This design was run with modified .lib files in place of the original ASAP7 PDK's. Gate delays, capacitances and power were changed (see the excerpt below), so these are not the results of the original ASAP7. The PDK's .lef, .gds and wire RC files are unchanged.

[src/rtl/gpu_rect_engine.sv]
// gpu_rect_engine: 1-bpp framebuffer command engine.
// Executes rectangle FILL, overlap-safe BLIT and 8-pixel horizontal
// READ_BYTE / WRITE_BYTE against a single-port, read-latency-1 pixel RAM,
// issuing one pixel address per cycle. FILL/BLIT apply a raster op
// (COPY/AND/OR/XOR) through read-modify-write when it is not COPY.
module gpu_rect_engine #(
  parameter int WIDTH     = 320,
  parameter int HEIGHT    = 200,
  parameter int XW        = 9,
  parameter int YW        = 8,
  parameter int BYTE_BITS = 8
) (
  input  logic                 clk,
  input  logic                 rst,
  input  logic                 cmd_valid,
  output logic                 cmd_ready,
  input  logic [1:0]           cmd_op,
  input  logic [1:0]           cmd_rop,
  input  logic [XW-1:0]        cmd_x1,
  input  logic [YW-1:0]        cmd_y1,
  input  logic [XW-1:0]        cmd_x2,
  input  logic [YW-1:0]        cmd_y2,
  input  logic [XW-1:0]        cmd_w,
  input  logic [YW-1:0]        cmd_h,
  input  logic                 cmd_fill_value,
  input  logic [BYTE_BITS-1:0] cmd_wr_byte,
  output logic [XW-1:0]        mem_x,
  output logic [YW-1:0]        mem_y,
  output logic                 mem_rd_en,
  input  logic                 mem_rd_data,
  output logic                 mem_wr_en,
  output logic                 mem_wr_data,
  output logic                 busy,
  output logic                 done,
  output logic                 error,
  output logic [BYTE_BITS-1:0] rd_byte,
  output logic                 rd_byte_valid
);

  localparam int BIW = (BYTE_BITS > 1) ? $clog2(BYTE_BITS) : 1;
  localparam logic [BIW-1:0] BI_LAST = BIW'(BYTE_BITS - 1);

  typedef enum logic [1:0] {
    OP_FILL     = 2'd0,
    OP_BLIT     = 2'd1,
    OP_RD_BYTE  = 2'd2,
    OP_WR_BYTE  = 2'd3
  } op_e;

  typedef enum logic [1:0] {
    ROP_COPY = 2'd0,
    ROP_AND  = 2'd1,
    ROP_OR   = 2'd2,
    ROP_XOR  = 2'd3
  } rop_e;

  // S_RD_SRC/S_RD_DST/S_WR form the per-pixel micro-sequence for FILL/BLIT;
  // the byte states walk BYTE_BITS consecutive pixels on one row.
  typedef enum logic [2:0] {
    S_IDLE,
    S_RD_SRC,
    S_RD_DST,
    S_WR,
    S_BYTE_RD,
    S_BYTE_LAST,
    S_BYTE_WR
  } state_e;

  function automatic logic rop_f(rop_e rop, logic s, logic d);
    case (rop)
      ROP_AND: rop_f = s & d;
      ROP_OR:  rop_f = s | d;
      ROP_XOR: rop_f = s ^ d;
      default: rop_f = s;
    endcase
  endfunction

  state_e               state_q, state_d;
  op_e                  op_q, op_d;
  rop_e                 rop_q, rop_d;
  logic [XW-1:0]        x1_q, x1_d, x2_q, x2_d, w_q, w_d, cx_q, cx_d;
  logic [YW-1:0]        y1_q, y1_d, y2_q, y2_d, h_q, h_d, cy_q, cy_d;
  logic                 fill_q, fill_d;
  logic [BYTE_BITS-1:0] wr_byte_q, wr_byte_d;
  logic                 rev_q, rev_d;
  logic [BIW-1:0]       bi_q, bi_d;
  logic                 src_q, src_d;
  logic [BYTE_BITS-1:0] shift_q, shift_d;
  logic [BYTE_BITS-1:0] rd_byte_q, rd_byte_d;
  logic                 rd_byte_valid_q, rd_byte_valid_d;
  logic                 done_q, done_d;
  logic                 error_q, error_d;

  // Acceptance-time bounds checks use one extra bit so the sums cannot wrap.
  logic [XW:0] x1_end, x2_end, xb_end;
  logic [YW:0] y1_end, y2_end;
  logic        fill_bad, blit_bad, byte_bad, cmd_bad, cmd_rev;

  // Pixel addressing relative to the rectangle origin.
  logic [XW-1:0] src_x, dst_x, byte_x;
  logic [YW-1:0] src_y, dst_y;
  logic          last_px;

  // Combinational validation and address generation.
  always_comb begin
    x1_end   = {1'b0, cmd_x1} + {1'b0, cmd_w};
    x2_end   = {1'b0, cmd_x2} + {1'b0, cmd_w};
    xb_end   = {1'b0, cmd_x1} + (XW+1)'(BYTE_BITS);
    y1_end   = {1'b0, cmd_y1} + {1'b0, cmd_h};
    y2_end   = {1'b0, cmd_y2} + {1'b0, cmd_h};
    fill_bad = (cmd_w == '0) || (cmd_h == '0) ||
               (x1_end > (XW+1)'(WIDTH)) || (y1_end > (YW+1)'(HEIGHT));
    blit_bad = fill_bad ||
               (x2_end > (XW+1)'(WIDTH)) || (y2_end > (YW+1)'(HEIGHT));
    byte_bad = (xb_end > (XW+1)'(WIDTH)) ||
               ({1'b0, cmd_y1} >= (YW+1)'(HEIGHT));
    case (op_e'(cmd_op))
      OP_FILL: cmd_bad = fill_bad;
      OP_BLIT: cmd_bad = blit_bad;
      default: cmd_bad = byte_bad;
    endcase
    // Copying towards higher addresses must walk backwards so the source
    // is read before the overlapping destination overwrites it.
    cmd_rev  = (op_e'(cmd_op) == OP_BLIT) &&
               ((cmd_y2 > cmd_y1) || ((cmd_y2 == cmd_y1) && (cmd_x2 > cmd_x1)));

    src_x    = x1_q + cx_q;
    src_y    = y1_q + cy_q;
    dst_x    = (op_q == OP_BLIT) ? (x2_q + cx_q) : src_x;
    dst_y    = (op_q == OP_BLIT) ? (y2_q + cy_q) : src_y;
    byte_x   = x1_q + XW'(bi_q);
    last_px  = rev_q ? ((cx_q == '0) && (cy_q == '0))
                     : ((cx_q == w_q - XW'(1)) && (cy_q == h_q - YW'(1)));
  end

  // Next-state, datapath updates and memory strobes.
  always_comb begin
    // NOTE: every signal driven here gets a default first; a path that
    // leaves one unassigned would infer a latch.
    state_d         = state_q;
    op_d            = op_q;
    rop_d           = rop_q;
    x1_d            = x1_q;
    y1_d            = y1_q;
    x2_d            = x2_q;
    y2_d            = y2_q;
    w_d             = w_q;
    h_d             = h_q;
    fill_d          = fill_q;
    wr_byte_d       = wr_byte_q;
    rev_d           = rev_q;
    cx_d            = cx_q;
    cy_d            = cy_q;
    bi_d            = bi_q;
    src_d           = src_q;
    shift_d         = shift_q;
    rd_byte_d       = rd_byte_q;
    rd_byte_valid_d = 1'b0;
    done_d          = 1'b0;
    error_d         = error_q;
    mem_x           = '0;
    mem_y           = '0;
    mem_rd_en       = 1'b0;
    mem_wr_en       = 1'b0;
    mem_wr_data     = 1'b0;

    case (state_q)
      S_IDLE: begin
        if (cmd_valid) begin
          op_d      = op_e'(cmd_op);
          rop_d     = rop_e'(cmd_rop);
          x1_d      = cmd_x1;
          y1_d      = cmd_y1;
          x2_d      = cmd_x2;
          y2_d      = cmd_y2;
          w_d       = cmd_w;
          h_d       = cmd_h;
          fill_d    = cmd_fill_value;
          wr_byte_d = cmd_wr_byte;
          rev_d     = cmd_rev;
          cx_d      = cmd_rev ? (cmd_w - XW'(1)) : '0;
          cy_d      = cmd_rev ? (cmd_h - YW'(1)) : '0;
          bi_d      = '0;
          if (cmd_bad) begin
            error_d = 1'b1;
            done_d  = 1'b1;
          end else begin
            error_d = 1'b0;
            case (op_e'(cmd_op))
              OP_FILL:    state_d = (rop_e'(cmd_rop) == ROP_COPY) ? S_WR : S_RD_DST;
              OP_BLIT:    state_d = S_RD_SRC;
              OP_RD_BYTE: state_d = S_BYTE_RD;
              default:    state_d = S_BYTE_WR;
            endcase
          end
        end
      end

      S_RD_SRC: begin
        mem_x     = src_x;
        mem_y     = src_y;
        mem_rd_en = 1'b1;
        state_d   = (rop_q == ROP_COPY) ? S_WR : S_RD_DST;
      end

      S_RD_DST: begin
        mem_x     = dst_x;
        mem_y     = dst_y;
        mem_rd_en = 1'b1;
        // For BLIT the source pixel read last cycle is on mem_rd_data now.
        if (op_q == OP_BLIT) src_d = mem_rd_data;
        state_d   = S_WR;
      end

      S_WR: begin
        mem_x     = dst_x;
        mem_y     = dst_y;
        mem_wr_en = 1'b1;
        if (op_q == OP_FILL)
          mem_wr_data = rop_f(rop_q, fill_q, mem_rd_data);
        else if (rop_q == ROP_COPY)
          mem_wr_data = mem_rd_data;
        else
          mem_wr_data = rop_f(rop_q, src_q, mem_rd_data);

        if (last_px) begin
          state_d = S_IDLE;
          done_d  = 1'b1;
        end else begin
          if (rev_q) begin
            if (cx_q == '0) begin
              cx_d = w_q - XW'(1);
              cy_d = cy_q - YW'(1);
            end else begin
              cx_d = cx_q - XW'(1);
            end
          end else begin
            if (cx_q == w_q - XW'(1)) begin
              cx_d = '0;
              cy_d = cy_q + YW'(1);
            end else begin
              cx_d = cx_q + XW'(1);
            end
          end
          if (op_q == OP_FILL)
            state_d = (rop_q == ROP_COPY) ? S_WR : S_RD_DST;
          else
            state_d = S_RD_SRC;
        end
      end

      S_BYTE_RD: begin
        mem_x     = byte_x;
        mem_y     = y1_q;
        mem_rd_en = 1'b1;
        // Pixel i arrives one cycle after its read; shift in from the top so
        // bit 0 ends at the LSB after BYTE_BITS captures.
        if (bi_q != '0) shift_d = {mem_rd_data, shift_q[BYTE_BITS-1:1]};
        if (bi_q == BI_LAST) state_d = S_BYTE_LAST;
        else                 bi_d    = bi_q + BIW'(1);
      end

      S_BYTE_LAST: begin
        rd_byte_d       = {mem_rd_data, shift_q[BYTE_BITS-1:1]};
        rd_byte_valid_d = 1'b1;
        done_d          = 1'b1;
        state_d         = S_IDLE;
      end

      S_BYTE_WR: begin
        mem_x       = byte_x;
        mem_y       = y1_q;
        mem_wr_en   = 1'b1;
        mem_wr_data = wr_byte_q[bi_q];
        if (bi_q == BI_LAST) begin
          state_d = S_IDLE;
          done_d  = 1'b1;
        end else begin
          bi_d = bi_q + BIW'(1);
        end
      end

      default: state_d = S_IDLE;
    endcase
  end

  // State and datapath registers; reset aborts any command in flight.
  always_ff @(posedge clk or posedge rst) begin
    if (rst) begin
      state_q         <= S_IDLE;
      op_q            <= OP_FILL;
      rop_q           <= ROP_COPY;
      x1_q            <= '0;
      y1_q            <= '0;
      x2_q            <= '0;
      y2_q            <= '0;
      w_q             <= '0;
      h_q             <= '0;
      fill_q          <= 1'b0;
      wr_byte_q       <= '0;
      rev_q           <= 1'b0;
      cx_q            <= '0;
      cy_q            <= '0;
      bi_q            <= '0;
      src_q           <= 1'b0;
      shift_q         <= '0;
      rd_byte_q       <= '0;
      rd_byte_valid_q <= 1'b0;
      done_q          <= 1'b0;
      error_q         <= 1'b0;
    end else begin
      // NOTE: non-blocking assignments so every register samples the
      // pre-edge value of the others, independent of statement order.
      state_q         <= state_d;
      op_q            <= op_d;
      rop_q           <= rop_d;
      x1_q            <= x1_d;
      y1_q            <= y1_d;
      x2_q            <= x2_d;
      y2_q            <= y2_d;
      w_q             <= w_d;
      h_q             <= h_d;
      fill_q          <= fill_d;
      wr_byte_q       <= wr_byte_d;
      rev_q           <= rev_d;
      cx_q            <= cx_d;
      cy_q            <= cy_d;
      bi_q            <= bi_d;
      src_q           <= src_d;
      shift_q         <= shift_d;
      rd_byte_q       <= rd_byte_d;
      rd_byte_valid_q <= rd_byte_valid_d;
      done_q          <= done_d;
      error_q         <= error_d;
    end
  end

  assign cmd_ready     = (state_q == S_IDLE);
  assign busy          = ~cmd_ready;
  assign done          = done_q;
  assign error         = error_q;
  assign rd_byte       = rd_byte_q;
  assign rd_byte_valid = rd_byte_valid_q;

endmodule

[config.mk]
export PLATFORM = asap7
export DESIGN_NAME = gpu_rect_engine
export DESIGN_NICKNAME = d
export VERILOG_FILES = /design/src/rtl/gpu_rect_engine.sv
export SDC_FILE = /design/constraint.sdc
export NUM_CORES = 1
export LEC_CHECK = 0
export ABC_AREA = 0
export CORE_ASPECT_RATIO = 0.7
export CORE_MARGIN = 1
export CORE_UTILIZATION = 55
export CORNER = TC
export DETAILED_ROUTE_END_ITERATION = 8
export DONT_BUFFER_PORTS = 1
export PLACE_DENSITY = 0.81
export SYNTH_ARGS = -nofsm -noshare
export SYNTH_HDL_FRONTEND = slang
export SYNTH_SLANG_ARGS = --single-unit
export TC_NLDM_LIB_FILES = /design/modified/asap7sc7p5t_AO_RVT_TT_nldm_211120.lib /design/modified/asap7sc7p5t_INVBUF_RVT_TT_nldm_220122.lib /design/modified/asap7sc7p5t_OA_RVT_TT_nldm_211120.lib /design/modified/asap7sc7p5t_SIMPLE_RVT_TT_nldm_211120.lib /design/modified/asap7sc7p5t_SEQ_RVT_TT_nldm_220123.lib
[constraint.sdc]
# times in ps, capacitances in fF
create_clock -name clk -period 1560 [get_ports clk]
set_clock_uncertainty 20 [all_clocks]
set_input_delay 312 -clock clk [delete_from_list [all_inputs] [get_ports clk]]
set_output_delay 312 -clock clk [all_outputs]
set_load 2 [all_outputs]
[asap7_excerpts/config.mk]
# From asap7/config.mk (excerpt)
# The design's config.mk overrides what is set with ?=.
export DONT_USE_CELLS          = *x1p*_ASAP7* *xp*_ASAP7*
export DONT_USE_CELLS          += SDF* ICG*
export PLACE_DENSITY ?= 0.60
export MIN_ROUTING_LAYER       ?= M2
export MIN_CLK_ROUTING_LAYER   ?= M4
export MAX_ROUTING_LAYER       ?= M7
[asap7_excerpts/tech.lef]
# From asap7/lef/asap7_tech_1x_201209.lef (excerpt)
LAYER M1
  TYPE ROUTING ;
  DIRECTION VERTICAL ;
  PITCH 0.036 ;
  WIDTH 0.018 ;
END M1
LAYER M2
  TYPE ROUTING ;
  DIRECTION HORIZONTAL ;
  WIDTH 0.018 ;
  PITCH 0.045 0.036 ;
END M2
LAYER M3
  TYPE ROUTING ;
  DIRECTION VERTICAL ;
  PITCH 0.036 ;
  WIDTH 0.018 ;
END M3
LAYER M4
  TYPE ROUTING ;
  DIRECTION HORIZONTAL ;
  PITCH 0.048 ;
  WIDTH 0.024 ;
END M4
LAYER M5
  TYPE ROUTING ;
  DIRECTION VERTICAL ;
  PITCH 0.048 ;
  WIDTH 0.024 ;
END M5
LAYER M6
  TYPE ROUTING ;
  DIRECTION HORIZONTAL ;
  PITCH 0.064 ;
  WIDTH 0.032 ;
END M6
LAYER M7
  TYPE ROUTING ;
  DIRECTION VERTICAL ;
  PITCH 0.064 ;
  WIDTH 0.032 ;
  TYPE ROUTING ;
  DIRECTION VERTICAL ;
END M7
# From asap7/lef/asap7sc7p5t_28_R_1x_220121a.lef (excerpt)
SITE asap7sc7p5t
  CLASS CORE ;
  SIZE 0.054 BY 0.270 ;
END asap7sc7p5t
[asap7_excerpts/setRC.tcl]
# From asap7/setRC.tcl (excerpt)
# Resistance in kohm and capacitance in fF, per um of wire. Final timing uses extracted values instead.
set_layer_rc -layer M2 -resistance 4.62311E-02 -capacitance 1.84542E-01
set_layer_rc -layer M3 -resistance 3.63251E-02 -capacitance 1.53955E-01
set_layer_rc -layer M4 -resistance 2.03083E-02 -capacitance 1.89434E-01
set_layer_rc -layer M5 -resistance 1.93005E-02 -capacitance 1.71593E-01
set_layer_rc -layer M6 -resistance 1.18619E-02 -capacitance 1.76146E-01
set_layer_rc -layer M7 -resistance 1.25311E-02 -capacitance 1.47030E-01
set_wire_rc -signal -resistance 3.23151E-02 -capacitance 1.73323E-01
set_wire_rc -clock -resistance 5.13971E-02 -capacitance 1.44549E-01
[asap7_excerpts/modified/cells.lib]
/* modified .lib (not the original values) */
/* An excerpt, not the whole library; the values are the modified ones that the flow read. It holds,
   for a selection of cell families, the type with the most total area after synthesis (run 1). It
   also covers part of the worst setup path after synthesis (run 1). Delay tables are given for some
   arcs of that path, cut to the rows and columns near its slews and loads. Of an arc's conditions,
   only those that set its delay on the path are kept. Further tables are examples, with their first
   few index points only. Units and nominal conditions, the same in each file, are given once. Other
   cells, attributes and tables are omitted. */
/* /design/modified/asap7sc7p5t_AO_RVT_TT_nldm_211120.lib (modified) */
library (asap7sc7p5t_AO_RVT_TT_nldm_211120) {
  delay_model : table_lookup;
  capacitive_load_unit (1,ff);
  leakage_power_unit : "1pW";
  time_unit : "1ps";
  voltage_unit : "1V";
  input_threshold_pct_fall : 50;
  input_threshold_pct_rise : 50;
  nom_voltage : 0.7;
  output_threshold_pct_fall : 50;
  output_threshold_pct_rise : 50;
  slew_lower_threshold_pct_fall : 10;
  slew_lower_threshold_pct_rise : 10;
  slew_upper_threshold_pct_fall : 90;
  slew_upper_threshold_pct_rise : 90;
  lu_table_template (delay_template_7x7_x1) {
    variable_1 : input_net_transition;
    variable_2 : total_output_net_capacitance;
  }
  cell (AO21x1_ASAP7_75t_R) {
    area : 0.08748;
    leakage_power () {
      value : 104.346;
    }
    pin (Y) {
      direction : output;
      function : "(A1 * A2) + (B)";
      max_capacitance : 46.08;
    }
    pin (A1) {
      direction : input;
      capacitance : 0.589387;
    }
    pin (A2) {
      direction : input;
      capacitance : 0.604221;
    }
    pin (B) {
      direction : input;
      capacitance : 0.604981;
    }
  }
  cell (AO222x2_ASAP7_75t_R) {
    area : 0.17496;
    pin (Y) {
      direction : output;
      function : "(A1 * A2) + (B1 * B2) + (C1 * C2)";
      max_capacitance : 92.16;
      timing () {
        related_pin : "B1";
        timing_sense : positive_unate;
        timing_type : combinational;
        when : "(A1 * !A2 * B2 * C1 * !C2)";
        cell_fall (delay_template_7x7_x1) {
          index_1 ("5, 10, 20");
          index_2 ("1.44, 2.88");
          values ( \
            "39.3397, 43.5308", \
            "40.506, 44.6806", \
            "42.715, 46.8715" \
          );
        }
      }
    }
    pin (A1) {
      direction : input;
      capacitance : 0.580837;
    }
    pin (A2) {
      direction : input;
      capacitance : 0.545546;
    }
    pin (B1) {
      direction : input;
      capacitance : 0.577062;
    }
    pin (B2) {
      direction : input;
      capacitance : 0.528989;
    }
    pin (C1) {
      direction : input;
      capacitance : 0.624493;
    }
    pin (C2) {
      direction : input;
      capacitance : 0.578534;
    }
  }
}
/* /design/modified/asap7sc7p5t_INVBUF_RVT_TT_nldm_220122.lib (modified) */
library (asap7sc7p5t_INVBUF_RVT_TT_nldm_211120) {
  lu_table_template (delay_template_7x7_x1) {
    variable_1 : input_net_transition;
    variable_2 : total_output_net_capacitance;
  }
  cell (BUFx2_ASAP7_75t_R) {
    area : 0.0729;
    leakage_power () {
      value : 249.66;
    }
    pin (Y) {
      direction : output;
      function : "A";
      max_capacitance : 92.16;
      timing () {
        related_pin : "A";
        timing_sense : positive_unate;
        timing_type : combinational;
        cell_fall (delay_template_7x7_x1) {
          index_1 ("20, 40, 80");
          index_2 ("5.76, 11.52");
          values ( \
            "30.7349, 40.1244", \
            "37.1575, 46.4865", \
            "46.1768, 55.6065" \
          );
        }
      }
    }
    pin (A) {
      direction : input;
      capacitance : 0.443452;
    }
  }
  cell (INVx1_ASAP7_75t_R) {
    area : 0.04374;
    leakage_power () {
      value : 55.2515;
    }
    pin (Y) {
      direction : output;
      function : "!A";
      max_capacitance : 46.08;
      timing () {
        related_pin : "A";
        timing_sense : negative_unate;
        timing_type : combinational;
        cell_rise (delay_template_7x7_x1) {
          index_1 ("5, 10, 20, 40, 80");
          index_2 ("1.44, 2.88, 5.76");
          values ( \
            "11.4158, 18.0676, 31.2917", \
            "13.4744, 20.083, 33.3361", \
            "17.7116, 24.5509, 37.6507", \
            "24.0104, 32.7539, 46.3558", \
            "32.623, 44.9392, 63.0107" \
          );
        }
      }
    }
    pin (A) {
      direction : input;
      capacitance : 0.781109;
    }
  }
}
/* /design/modified/asap7sc7p5t_OA_RVT_TT_nldm_211120.lib (modified) */
library (asap7sc7p5t_OA_RVT_TT_nldm_211120) {
  lu_table_template (delay_template_7x7_x1) {
    variable_1 : input_net_transition;
    variable_2 : total_output_net_capacitance;
  }
  power_lut_template (power_template_7x7_x1) {
    variable_1 : input_transition_time;
    variable_2 : total_output_net_capacitance;
  }
  cell (OA21x2_ASAP7_75t_R) {
    area : 0.10206;
    leakage_power () {
      value : 272.068;
    }
    pin (Y) {
      direction : output;
      function : "(A1 * B) + (A2 * B)";
      max_capacitance : 92.16;
      timing () {
        related_pin : "A1";
        timing_sense : positive_unate;
        timing_type : combinational;
        cell_rise (delay_template_7x7_x1) {
          index_1 ("5, 10");
          index_2 ("1.44, 2.88, 5.76");
          values ( \
            "22.7177, 26.6897, 33.5838", \
            "24.3557, 28.3251, 35.2106" \
          );
        }
      }
      internal_power () {
        related_pin : "B";
        when : "(!A1 * A2)";
        rise_power (power_template_7x7_x1) {
          index_1 ("5, 10");
          index_2 ("1.44, 2.88");
          values ( \
            "0.132157, 0.138543", \
            "0.129339, 0.135533" \
          );
        }
      }
    }
    pin (A1) {
      direction : input;
      capacitance : 0.621246;
    }
    pin (A2) {
      direction : input;
      capacitance : 0.655078;
    }
    pin (B) {
      direction : input;
      capacitance : 0.641372;
    }
  }
}
/* /design/modified/asap7sc7p5t_SIMPLE_RVT_TT_nldm_211120.lib (modified) */
library (asap7sc7p5t_SIMPLE_RVT_TT_nldm_211120) {
  lu_table_template (delay_template_7x7_x1) {
    variable_1 : input_net_transition;
    variable_2 : total_output_net_capacitance;
  }
  power_lut_template (power_template_7x7_x1) {
    variable_1 : input_transition_time;
    variable_2 : total_output_net_capacitance;
  }
  cell (AND2x2_ASAP7_75t_R) {
    area : 0.08748;
    leakage_power () {
      value : 226.177;
    }
    pin (Y) {
      direction : output;
      function : "(A * B)";
      max_capacitance : 92.16;
      timing () {
        related_pin : "A";
        timing_sense : positive_unate;
        timing_type : combinational;
        cell_rise (delay_template_7x7_x1) {
          index_1 ("5, 10, 20");
          index_2 ("1.44, 2.88, 5.76");
          values ( \
            "16.4821, 19.5214, 24.8019", \
            "17.5095, 20.5397, 25.8405", \
            "19.4677, 22.4926, 27.7799" \
          );
        }
      }
    }
    pin (A) {
      direction : input;
      capacitance : 0.43016;
    }
    pin (B) {
      direction : input;
      capacitance : 0.468427;
    }
  }
  cell (FAx1_ASAP7_75t_R) {
    area : 0.20412;
    leakage_power () {
      value : 388.306;
    }
    pin (CON) {
      direction : output;
      function : "(!A * !B) + (!A * !CI) + (!B * !CI)";
      max_capacitance : 46.08;
      timing () {
        related_pin : "CI";
        timing_sense : negative_unate;
        timing_type : combinational;
        when : "(A * !B)";
        cell_fall (delay_template_7x7_x1) {
          index_1 ("5, 10, 20, 40, 80");
          index_2 ("0.72, 1.44, 2.88");
          values ( \
            "14.6811, 19.1263, 27.8509", \
            "16.4122, 20.8705, 29.6027", \
            "19.6407, 24.1271, 32.9577", \
            "25.4193, 30.8661, 39.6904", \
            "33.2037, 40.2983, 52.0557" \
          );
        }
      }
    }
    pin (SN) {
      direction : output;
      function : "(A * B * !CI) + (A * !B * CI) + (!A * B * CI) + (!A * !B * !CI)";
      max_capacitance : 46.08;
    }
    pin (A) {
      direction : input;
      capacitance : 1.82696;
    }
    pin (B) {
      direction : input;
      capacitance : 1.99671;
    }
    pin (CI) {
      direction : input;
      capacitance : 1.49446;
    }
  }
  cell (MAJx2_ASAP7_75t_R) {
    area : 0.13122;
    pin (Y) {
      direction : output;
      function : "(A * B) + (A * C) + (B * C)";
      max_capacitance : 92.16;
      timing () {
        related_pin : "C";
        timing_sense : positive_unate;
        timing_type : combinational;
        when : "(!A * B)";
        cell_fall (delay_template_7x7_x1) {
          index_1 ("10, 20, 40, 80, 160");
          index_2 ("1.44, 2.88");
          values ( \
            "29.8765, 33.5744", \
            "32.8703, 36.5692", \
            "38.2947, 41.9818", \
            "46.4267, 50.2846", \
            "57.6575, 61.9043" \
          );
        }
      }
    }
    pin (A) {
      direction : input;
      capacitance : 0.597618;
    }
    pin (B) {
      direction : input;
      capacitance : 1.12771;
    }
    pin (C) {
      direction : input;
      capacitance : 0.95901;
    }
  }
  cell (NAND2x1_ASAP7_75t_R) {
    area : 0.08748;
    leakage_power () {
      value : 124.993;
    }
    pin (Y) {
      direction : output;
      function : "(!A) + (!B)";
      max_capacitance : 46.08;
      timing () {
        related_pin : "A";
        timing_sense : negative_unate;
        timing_type : combinational;
        cell_rise (delay_template_7x7_x1) {
          index_1 ("5, 10");
          index_2 ("0.72, 1.44");
          values ( \
            "12.7638, 16.4098", \
            "14.8738, 18.6394" \
          );
        }
      }
    }
    pin (A) {
      direction : input;
      capacitance : 0.92087;
    }
    pin (B) {
      direction : input;
      capacitance : 0.921008;
    }
  }
  cell (NOR2x1_ASAP7_75t_R) {
    area : 0.08748;
    leakage_power () {
      value : 150.996;
    }
    pin (Y) {
      direction : output;
      function : "(!A * !B)";
      max_capacitance : 46.08;
      timing () {
        related_pin : "A";
        timing_sense : negative_unate;
        timing_type : combinational;
        cell_rise (delay_template_7x7_x1) {
          index_1 ("5, 10");
          index_2 ("0.72, 1.44");
          values ( \
            "11.1104, 14.469", \
            "12.9104, 16.2955" \
          );
        }
      }
    }
    pin (A) {
      direction : input;
      capacitance : 1.07146;
    }
    pin (B) {
      direction : input;
      capacitance : 1.08838;
    }
  }
  cell (OR3x1_ASAP7_75t_R) {
    area : 0.08748;
    leakage_power () {
      value : 126.447;
    }
    pin (Y) {
      direction : output;
      function : "(A) + (B) + (C)";
      max_capacitance : 46.08;
      timing () {
        related_pin : "A";
        timing_sense : positive_unate;
        timing_type : combinational;
        cell_rise (delay_template_7x7_x1) {
          index_1 ("5, 10, 20");
          index_2 ("0.72, 1.44, 2.88");
          values ( \
            "10.2446, 12.601, 17.0791", \
            "11.5349, 13.8869, 18.372", \
            "13.7487, 16.1063, 20.5964" \
          );
        }
      }
    }
    pin (A) {
      direction : input;
      capacitance : 0.739386;
    }
    pin (B) {
      direction : input;
      capacitance : 0.691328;
    }
    pin (C) {
      direction : input;
      capacitance : 0.691685;
    }
  }
  cell (TIEHIx1_ASAP7_75t_R) {
    area : 0.04374;
    leakage_power () {
      value : 1.25387;
    }
    pin (H) {
      direction : output;
      function : "1";
    }
  }
  cell (XNOR2x2_ASAP7_75t_R) {
    area : 0.16038;
    leakage_power () {
      value : 279.114;
    }
    pin (Y) {
      direction : output;
      function : "(A * B) + (!A * !B)";
      max_capacitance : 92.16;
      timing () {
        related_pin : "B";
        timing_sense : negative_unate;
        timing_type : combinational;
        when : "!A";
        cell_fall (delay_template_7x7_x1) {
          index_1 ("5, 10");
          index_2 ("1.44, 2.88");
          values ( \
            "30.7166, 34.0054", \
            "32.0518, 35.3102" \
          );
        }
      }
      internal_power () {
        related_pin : "B";
        when : "!A";
        rise_power (power_template_7x7_x1) {
          index_1 ("5, 10, 20");
          index_2 ("1.44, 2.88, 5.76");
          values ( \
            "0.391753, 0.398023, 0.404185", \
            "0.388586, 0.394596, 0.400532", \
            "0.383922, 0.389932, 0.396206" \
          );
        }
      }
    }
    pin (A) {
      direction : input;
      capacitance : 0.826757;
    }
    pin (B) {
      direction : input;
      capacitance : 0.799296;
    }
  }
}
/* /design/modified/asap7sc7p5t_SEQ_RVT_TT_nldm_220123.lib (modified) */
library (asap7sc7p5t_SEQ_RVT_TT_nldm_220123) {
  lu_table_template (delay_template_7x7) {
    variable_1 : input_net_transition;
    variable_2 : total_output_net_capacitance;
  }
  power_lut_template (passive_power_template_7x1) {
    variable_1 : input_transition_time;
  }
  cell (DFFASRHQNx1_ASAP7_75t_R) {
    area : 0.37908;
    leakage_power () {
      value : 499.2;
    }
    pin (QN) {
      direction : output;
      function : "IQN";
      max_capacitance : 46.08;
      timing () {
        related_pin : "CLK";
        timing_sense : non_unate;
        timing_type : rising_edge;
        cell_fall (delay_template_7x7) {
          index_1 ("5, 10");
          index_2 ("0.72, 1.44, 2.88");
          values ( \
            "69.5807, 77.3169, 89.3974", \
            "71.857, 79.611, 91.6974" \
          );
        }
      }
    }
    pin (CLK) {
      direction : input;
      capacitance : 0.379577;
      internal_power () {
        when : "(!D * !RESETN * !SETN * !QN)";
        rise_power (passive_power_template_7x1) {
          index_1 ("5, 10, 20");
          values ( \
            "0.224292, 0.221851, 0.217752" \
          );
        }
      }
    }
    pin (D) {
      direction : input;
      capacitance : 0.460577;
    }
    pin (RESETN) {
      direction : input;
      capacitance : 0.606628;
    }
    pin (SETN) {
      direction : input;
      capacitance : 0.885149;
    }
    ff (IQN,IQNN) {
      clear : "!SETN";
      clocked_on : "CLK";
      next_state : "!D";
      preset : "!RESETN";
    }
  }
}
Results with the modified .lib:
Cells and area after synthesis (run 1), for the excerpt's cell types
Cells by type: DFFASRHQNx1 (number 107, total area 40.562 um2); XNOR2x2 (number 81, total area 12.991 um2); OA21x2 (number 113, total area 11.533 um2); NAND2x1 (number 114, total area 9.973 um2); BUFx2 (number 91, total area 6.634 um2); INVx1 (number 138, total area 6.036 um2); FAx1 (number 26, total area 5.307 um2); AO21x1 (number 55, total area 4.811 um2); MAJx2 (number 32, total area 4.199 um2); OR3x1 (number 41, total area 3.587 um2); AND2x2 (number 33, total area 2.887 um2); AO222x2 (number 10, total area 1.750 um2); NOR2x1 (number 16, total area 1.400 um2); TIEHIx1 (number 1, total area 0.044 um2); other types (33) (number 286, total area 34.671 um2); all cells (number 1144, total area 146.383 um2).

Slew, load and delay along the worst setup path after synthesis (run 1)
OpenSTA, ideal clock, no wires.

Kind: register -> output. Clock arrival at the launching flip-flop: 0.0 ps.

Arc by arc: DFFASRHQNx1 (pins CLK -> QN, edges rise -> fall, slew at the input 0.0 ps, fanout 1, output load 0.44 fF, cell delay 64.3 ps, arrival at the output 64.3 ps); BUFx2 (pins A -> Y, edges fall -> fall, slew at the input 24.9 ps, fanout 8, output load 5.98 fF, cell delay 32.7 ps, arrival at the output 97.0 ps); INVx1 (pins A -> Y, edges fall -> rise, slew at the input 23.6 ps, fanout 3, output load 4.60 fF, cell delay 33.9 ps, arrival at the output 130.9 ps); FAx1 (pins B -> CON, edges rise -> fall, slew at the input 51.1 ps, fanout 2, output load 1.67 fF, cell delay 36.6 ps, arrival at the output 167.5 ps); MAJx2 (pins C -> Y, edges fall -> fall, slew at the input 42.5 ps, fanout 2, output load 1.78 fF, cell delay 39.7 ps, arrival at the output 207.1 ps); MAJx2 (pins C -> Y, edges fall -> fall, slew at the input 14.7 ps, fanout 1, output load 0.78 fF, cell delay 29.6 ps, arrival at the output 236.7 ps); INVx1 (pins A -> Y, edges fall -> rise, slew at the input 11.1 ps, fanout 1, output load 1.49 fF, cell delay 14.2 ps, arrival at the output 250.9 ps); FAx1 (pins CI -> CON, edges rise -> fall, slew at the input 18.8 ps, fanout 1, output load 0.78 fF, cell delay 19.6 ps, arrival at the output 270.6 ps); INVx1 (pins A -> Y, edges fall -> rise, slew at the input 33.4 ps, fanout 1, output load 1.49 fF, cell delay 22.2 ps, arrival at the output 292.8 ps); FAx1 (pins CI -> CON, edges rise -> fall, slew at the input 25.5 ps, fanout 2, output load 1.74 fF, cell delay 27.8 ps, arrival at the output 320.6 ps); INVx1 (pins A -> Y, edges fall -> rise, slew at the input 41.9 ps, fanout 1, output load 1.49 fF, cell delay 24.7 ps, arrival at the output 345.3 ps); FAx1 (pins CI -> CON, edges rise -> fall, slew at the input 28.2 ps, fanout 1, output load 0.82 fF, cell delay 22.7 ps, arrival at the output 368.0 ps); XOR2x2 (pins B -> Y, edges fall -> rise, slew at the input 31.3 ps, fanout 1, output load 0.80 fF, cell delay 35.4 ps, arrival at the output 403.5 ps); XNOR2x2 (pins B -> Y, edges rise -> fall, slew at the input 9.6 ps, fanout 1, output load 0.58 fF, cell delay 30.0 ps, arrival at the output 433.5 ps); AO222x2 (pins B1 -> Y, edges fall -> fall, slew at the input 8.3 ps, fanout 1, output load 2.00 fF, cell delay 41.7 ps, arrival at the output 475.2 ps).

Data arrival time: 475.2 ps. Required time: 1228.0 ps. Slack: 752.8 ps.

Results with the modified .lib:
==> results.rst, run 1 <==
.. list-table::
   :header-rows: 1

   * - Metric
     - Value
   * - Run status
     - completed
   * - Startpoint types
     - flop
   * - VDD IR-drop max
     - 1640 µV
   * - Netlist area before placement
     - 146 µm²
   * - M3 WL post-DR
     - between 1000 and 1500 µm
   * - Total track usage
     - 11.3%
   * - Area used by multi-input combinational logic
     - 92.3 µm²
   * - FF-to-FF path depth
     - 9
   * - Ys async rst share
     - 100%
   * - Setup TNS
     - 0 ps
   * - Rel. slew slack
     - 33.8%
   * - Startpoint of the worst hold path
     - wr_byte_q[2]
   * - M4 wire len
     - 578 µm
   * - Internal Pwr Total
     - approximately 0.00032 W
   * - Total leakage power
     - 139 nW
   * - Core area
     - 262 µm²
   * - Crit path capture type
     - primary output
   * - HP Class
     - flop to flop
   * - Worst-case clock buffer depth
     - 2
   * - Seq pwr share
     - between 20% and 30%
   * - Min Tclk post-route
     - 953 ps
   * - Switching power as a share of total power
     - 47.9%
   * - Highest metal layer used by the detailed router
     - M5
   * - Insertion delay of the later-clocked pin in the worst-skew pair
     - about 65 ps
   * - Total congestion overflow after global routing
     - 0
   * - Net switching component of the power
     - 0.000290 W
   * - Final number of setup-violating endpoints
     - 0
   * - Starting density of the core
     - around 56%
   * - End of the worst register-to-register path
     - cy_q[4]
   * - Worst-Margin Slew
     - 212 ps
   * - Height of the chip
     - 15.6 µm
   * - Area used by sequential logic in the layout
     - 40.6 µm²
   * - Wirelength, routed
     - 3170 µm
   * - Start of the worst register-to-register path
     - state_q[1]
   * - Number of global-route vias before repair
     - 8868
   * - Port buffer count
     - 0
   * - Cts bufs inserted
     - 9
   * - Leading register cell type out of synthesis
     - DFFASRHQNx1_ASAP7_75t_R
   * - Average via count per standard cell
     - 8.30
   * - Routed WL per cell
     - 2.50 µm
   * - Endpoint with the worst hold slack
     - wr_byte_q[2]
   * - Final worst hold slack
     - between 60 and 70 ps
   * - Number of violations reported at the end of detailed-routing iteration 0
     - 377
   * - Final layout net count
     - 1258
   * - RSZ-0062 raised after global routing
     - false
   * - Setup slack, reg-to-reg
     - about 940 ps
   * - Number of stages on the worst hold path
     - 2
   * - Final period util
     - 61.1%
   * - ANT cells
     - 0
   * - Power density over cell area
     - 4080 nW/µm²
   * - Area grow syn2layout
     - 1.24%
   * - DRC errors left
     - 0
   * - Number of standard cells in the final layout excluding fillers
     - ~1300
   * - Detailed-route via count
     - 10500
   * - Sequential-to-total area share from yosys stat
     - 27.7%
   * - Share of total power in the clock network
     - ~6.0%
   * - Total routed wire length on the M2 layer
     - 1200 µm
   * - Post-layout utilization of the core
     - between 50% and 60%
   * - Arrival time worst endpoint
     - 621 ps
   * - CTS Hold Buffers Added
     - 0
   * - CTS Sinks
     - between 100 and 150
   * - Router iterations before antenna repair
     - 4
   * - Register bit total from synthesis
     - 107
   * - Combinational Power Share
     - 64.3%
   * - Sum of net half-perimeters after detailed placement
     - 2460 µm
   * - DIE AREA
     - about 340 µm²
   * - Final estimated routing congestion in global placement
     - roughly 0.6
   * - Number of gates resized after cts
     - 0
   * - Cells after Synth
     - about 1100
   * - Fin. max-slew vios
     - 0
   * - Placed cells
     - approximately 1300
   * - Largest net degree at the start of global routing
     - 89
   * - Library cells used by synthesis
     - 47
   * - Maximum frequency from static timing analysis
     - around 1.0 GHz
   * - Fraction of final layout cells with drive strength greater than 1
     - 34.9%
   * - TritonCTS clock tree
     - done
   * - Max Cap Violations
     - 0
   * - Largest driver fanout on the critical path
     - 9
   * - Worst Setup Path Type
     - flop to primary output
   * - Final Hold Fails
     - 0
   * - Total design power
     - around 0.0006 W
   * - Num ports
     - between 100 and 150
   * - Antenna violation net count after detailed routing
     - 0
   * - Required arrival time at the worst endpoint
     - roughly 1200 ps
   * - Layout filler cell count
     - 1331
   * - CTS HTree Levels
     - 3
   * - Number of buffers inserted to repair setup after CTS
     - 0
   * - Post-CTS clock slew at the launch and capture registers of the worst setup and hold paths
     - 29 ps
   * - Number of core rows
     - 50
   * - Horizontal die dimension
     - between 20 and 25 µm
   * - Number of warnings reported in the yosys synthesis log
     - 1
   * - Avg Synthesized Cell Area
     - 0.128 µm²
   * - Clock root buffer master
     - BUFx4_ASAP7_75t_R
   * - Global-route wire length before repair
     - 4820 µm
worst max-delay path by stage:
stage | to | depth (start not counted) | slack (ps) | start
4_1_cts | mem_y[7] | 14 | 605 | cy_q[1]
3_5_place_dp | mem_x[7] | 13 | 683 | cx_q[1]
2_1_floorplan | mem_x[7] | 14 | 753 | cx_q[1]
6_report | mem_y[7] | 14 | 607 | cy_q[1]
5_1_grt | mem_x[7] | 13 | 582 | cx_q[1]
3_3_place_gp | mem_y[7] | 14 | 691 | cy_q[1]
state kept, by name (all words and copies together), names as in the netlist, 2 cells and up:
signal / count
bi_q: 3
cx_q: 9
cy_q: 8
h_q: 8
op_q: 2
rd_byte: 8
rop_q: 2
shift_q: 7
state_q: 3
w_q: 9
wr_byte_q: 8
x1_q: 9
x2_q: 9
y1_q: 8
y2_q: 8
power by group through the flow:
stage               registers [W]  clock network [W]  logic [W]
global route             0.000183          0.0000392   0.000407
global placement         0.000180                  0   0.000384
CTS                      0.000178          0.0000371   0.000389
detailed placement       0.000180                  0   0.000387
finish                   0.000179          0.0000365   0.000389
floorplan                0.000146                  0   0.000391
through the flow:
stage	area (µm²)	setup slack [ps]
5_1_grt	148	582
6_report	148	607
3_3_place_gp	147	691
3_5_place_dp	147	683
2_1_floorplan	151	753
4_1_cts	148	605
cells in the mapped netlist, types with 13 or more instances:
cell type / count / share of area (%)
AO32x1_ASAP7_75t_R: 13 / 1.0
XNOR2x2_ASAP7_75t_R: 81 / 8.9
AND3x1_ASAP7_75t_R: 29 / 1.7
INVx1_ASAP7_75t_R: 138 / 4.1
AND2x2_ASAP7_75t_R: 33 / 2.0
XOR2x2_ASAP7_75t_R: 36 / 3.9
OA211x2_ASAP7_75t_R: 21 / 1.7
OR2x2_ASAP7_75t_R: 38 / 2.3
AO21x1_ASAP7_75t_R: 55 / 3.3
BUFx2_ASAP7_75t_R: 91 / 4.5
NAND2x1_ASAP7_75t_R: 114 / 6.8
FAx1_ASAP7_75t_R: 26 / 3.6
NOR2x1_ASAP7_75t_R: 16 / 0.96
OR3x1_ASAP7_75t_R: 41 / 2.5
OA21x2_ASAP7_75t_R: 113 / 7.9
OAI21x1_ASAP7_75t_R: 29 / 2.3
DFFASRHQNx1_ASAP7_75t_R: 107 / 28
MAJx2_ASAP7_75t_R: 32 / 2.9
AND4x1_ASAP7_75t_R: 20 / 1.4
OR4x1_ASAP7_75t_R: 14 / 0.98
cell families (layout without fill, tap and decap cells):
| family | after synthesis | in the layout | synth area share [%] |
|---|---|---|---|
| AO/OA/AOI/OAI | 305 | 305 | 23.9 |
| adder cells (fa/ha/maj) | 58 | 58 | 6.49 |
| AND/OR/NAND/NOR | 319 | 319 | 19.8 |
| XOR/XNOR | 117 | 117 | 12.8 |
| flip-flops | 107 | 107 | 27.7 |
| other | 1 | 107 | 0.0299 |
| buffers and inverters | 237 | 156 | 9.21 |
area by class of cell:
class,count,share of cell area [%]
clock buffer,10,0.669
tap,100,1.97
multi-input combinational,799,62.3
inverter,138,4.09
sequential,107,27.4
tie,107,3.16
timing repair buffer,2,0.157
clock inverter,6,0.305
cell usage in the layout, fill, tap and decap left out, drive strengths merged, types with 21 or more instances in the layout:
cell type  Yosys  layout
OA211         21      21
MAJ           32      32
FA            26      26
NAND2        115     115
OR2           38      38
AO21          56      56
AND3          29      29
XOR2          36      36
OAI21         29      29
OA21         113     113
AND2          34      34
OR3           41      41
TIEHI          1     107
DFFASRHQN    107     107
XNOR2         81      81
INV          138     144
layer usage:
| metal | global-route usage, % | vias up |
|---|---|---|
| M5 | 1.75 | 0 |
| M1 | - | 3738 |
| M6 | 0 | 0 |
| M7 | 0 | - |
| M4 | 5.17 | 62 |
| M2 | 29.5 | 5758 |
| M3 | 19.3 | 979 |
worst max-delay path, cell delays in order (launching register included):
cell                     delay, ps
DFFASRHQNx1_ASAP7_75t_R        135
FAx1_ASAP7_75t_R                52
INVx1_ASAP7_75t_R               27
FAx1_ASAP7_75t_R                35
FAx1_ASAP7_75t_R                33
INVx1_ASAP7_75t_R               25
FAx1_ASAP7_75t_R                23
INVx1_ASAP7_75t_R               25
FAx1_ASAP7_75t_R                28
FAx1_ASAP7_75t_R                37
XNOR2x2_ASAP7_75t_R             35
AND3x1_ASAP7_75t_R              20
AO21x1_ASAP7_75t_R              16
XNOR2x2_ASAP7_75t_R             31
AO221x1_ASAP7_75t_R             35
Note: power is estimated with default switching activity, not from simulation.
==> inputs of run 2 (changes only) <==
Clock period 1560 ps to 920 ps, I/O delays scaled along.
Results with the modified .lib:
==> results.rst, run 2 (same netlist as run 1, synthesis figures left out) <==
.. list-table::
   :header-rows: 1

   * - Metric
     - Value
   * - Run status
     - completed
   * - Number of standard cells in the final layout excluding fillers
     - 1270 (+0.079%)
   * - VDD IR-drop max
     - 2330 µV (+42%)
   * - Highest metal layer used by the detailed router
     - M5
   * - Number of violations reported at the end of detailed-routing iteration 0
     - 313 (-17%)
   * - Sum of net half-perimeters after detailed placement
     - 2480 µm (+0.84%)
   * - Wirelength, routed
     - 3200 µm (+0.88%)
   * - Num ports
     - 101 (unchanged)
   * - Port buffer count
     - 0 (unchanged)
   * - Source of the critical timing path
     - cx_q[1]
   * - Startpoint of the worst hold path
     - wr_byte_q[2]
   * - Fraction of final layout cells with drive strength greater than 1
     - 35.0% (+0.14 points)
   * - CTS Hold Buffers Added
     - 0 (unchanged)
   * - Area grow syn2layout
     - 1.58%
   * - Number of stages on the worst hold path
     - 2 (unchanged)
   * - Height of the chip
     - 15.6 µm (unchanged)
   * - RSZ-0062 raised after global routing
     - false
   * - End of the worst register-to-register path
     - cy_q[4]
   * - Arrival time worst endpoint
     - 622 ps (about the same)
   * - Min Tclk post-route
     - 826 ps
   * - Number of buffers inserted to repair setup after CTS
     - 0 (unchanged)
   * - Total congestion overflow after global routing
     - 0 (unchanged)
   * - Largest net degree at the start of global routing
     - 89 (unchanged)
   * - Crit path capture type
     - primary output
   * - Cts bufs inserted
     - 9 (unchanged)
   * - Max Cap Violations
     - 0 (unchanged)
   * - CTS Sinks
     - 107 (unchanged)
   * - Total routed wire length on the M2 layer
     - 1180 µm (-1.5%)
   * - Final Hold Fails
     - 0 (unchanged)
   * - Average via count per standard cell
     - 8.19 (-1.4%)
   * - Rel. slew slack
     - 38.3% (+4.5 points)
   * - Setup TNS
     - 0 ps (unchanged)
   * - Worst Setup Path Type
     - flop to primary output
   * - HP Class
     - flop to flop
   * - Maximum frequency from static timing analysis
     - 1.21 GHz
   * - Placed cells
     - 1254 (+0.080%)
   * - Endpoint with the worst hold slack
     - wr_byte_q[2]
   * - Largest driver fanout on the critical path
     - 8 (-1)
   * - DRC errors left
     - 0 (unchanged)
   * - Final period util
     - about nine tenths
   * - Core area
     - 262 µm² (unchanged)
   * - Final worst hold slack
     - 68.5 ps (+0.945 ps)
   * - Number of global-route vias before repair
     - 9205 (+3.8%)
   * - Total track usage
     - 11.5% (+0.21 points)
   * - Final estimated routing congestion in global placement
     - 0.617 (-0.21%)
   * - Insertion delay of the later-clocked pin in the worst-skew pair
     - 64 ps (about the same)
   * - ANT cells
     - 0 (unchanged)
   * - Fin. max-slew vios
     - 0 (unchanged)
   * - Total design power
     - 0.00104 W (+71%)
   * - M3 WL post-DR
     - 1350 µm (+1.3%)
   * - Power density over cell area
     - 6980 nW/µm² (+71%)
   * - Layout filler cell count
     - 1390 (+4.4%)
   * - Worst-case clock buffer depth
     - 2 (unchanged)
   * - Most common cell after layout, fill and taps aside
     - INVx1_ASAP7_75t_R
   * - Router iterations before antenna repair
     - 6 (+2)
   * - TritonCTS clock tree
     - done
   * - Total leakage power
     - 141 nW (+1.2%)
   * - Final number of setup-violating endpoints
     - 0 (unchanged)
   * - Number of gates resized after cts
     - 0 (unchanged)
   * - Final layout net count
     - 1259 (+0.079%)
   * - Leading cell types in the layout, fill and taps excluded
     - INVx1_ASAP7_75t_R (137), NAND2x1_ASAP7_75t_R (114), OA21x2_ASAP7_75t_R (113)
   * - Post-CTS clock slew at the launch and capture registers of the worst setup and hold paths
     - 29 ps (about the same)
   * - Setup slack, reg-to-reg
     - 298 ps (-647 ps)
   * - Antenna violation net count after detailed routing
     - 0 (unchanged)
   * - Detailed-route via count
     - 10400 (-1.3%)
   * - Startpoint types
     - flop
   * - Post-layout utilization of the core
     - 56.7% (+0.19 points)
   * - Clock root buffer master
     - BUFx4_ASAP7_75t_R
   * - CTS HTree Levels
     - 3 (unchanged)
   * - Start of the worst register-to-register path
     - state_q[1]
   * - Number of core rows
     - 50 (unchanged)
   * - Routed WL per cell
     - 2.52 µm (+0.80%)
   * - DIE AREA
     - 336 µm² (unchanged)
   * - Starting density of the core
     - 55.8% (unchanged)
   * - Horizontal die dimension
     - 21.5 µm (unchanged)
   * - Global-route wire length before repair
     - 4910 µm (+1.8%)
   * - FF-to-FF path depth
     - 9 (unchanged)
   * - Required arrival time at the worst endpoint
     - 716 ps (-512 ps)
   * - Worst-Margin Slew
     - 197 ps (-14.5 ps)
   * - M4 wire len
     - 599 µm (+3.6%)
run 2: final cells by class:
class                      count  area, µm²  area share, %
tie                          107       4.68           3.15
clock inverter                 4      0.335          0.226
multi-input combinational    799       92.3           62.1
clock buffer                  12       1.53           1.03
inverter                     138       6.07           4.08
tap                          100       2.92           1.96
sequential                   107       40.6           27.3
timing repair buffer           3      0.321          0.216
run 2: worst max-delay path: stages, from the launching register on:
cell and delay [ps]:
DFFASRHQNx1_ASAP7_75t_R 122, INVx1_ASAP7_75t_R 60, FAx1_ASAP7_75t_R 45, MAJx2_ASAP7_75t_R 42
MAJx2_ASAP7_75t_R 31, INVx1_ASAP7_75t_R 18, FAx1_ASAP7_75t_R 22, INVx1_ASAP7_75t_R 25
FAx1_ASAP7_75t_R 31, INVx1_ASAP7_75t_R 27, FAx1_ASAP7_75t_R 24, XOR2x2_ASAP7_75t_R 38
XNOR2x2_ASAP7_75t_R 30, AO222x2_ASAP7_75t_R 43
run 2: power by group:
| group | internal, W | switching [W] |
|---|---|---|
| clock network | 0.0000293 | 0.0000440 |
| logic | 0.000317 | 0.000342 |
| registers | 0.000198 | 0.000106 |
| total | 0.000545 | 0.000493 |
run 2: worst max-delay path by stage:
stage                     endpoint  slack [ps]
after CTS                 mem_x[7]          93
after detailed placement  mem_x[7]         169
after global placement    mem_y[7]         180
after global routing      mem_y[7]          72
after floorplan           mem_x[7]         241
final                     mem_x[7]          94
run 2: metal layers:
metal / vias up / global-route usage [%]
M7: - / 0
M6: 0 / 0
M5: 0 / 1.86
M4: 51 / 6.15
M3: 862 / 19.6
M2: 5743 / 29.2
M1: 3741 / -
run 2: through the flow:
| stage | setup WS, ps | area (µm²) |
|---|---|---|
| floorplan | 241 | 151 |
| global route | 72.0 | 149 |
| CTS | 93.3 | 149 |
| global placement | 180 | 147 |
| finish | 93.6 | 149 |
| detailed placement | 169 | 147 |
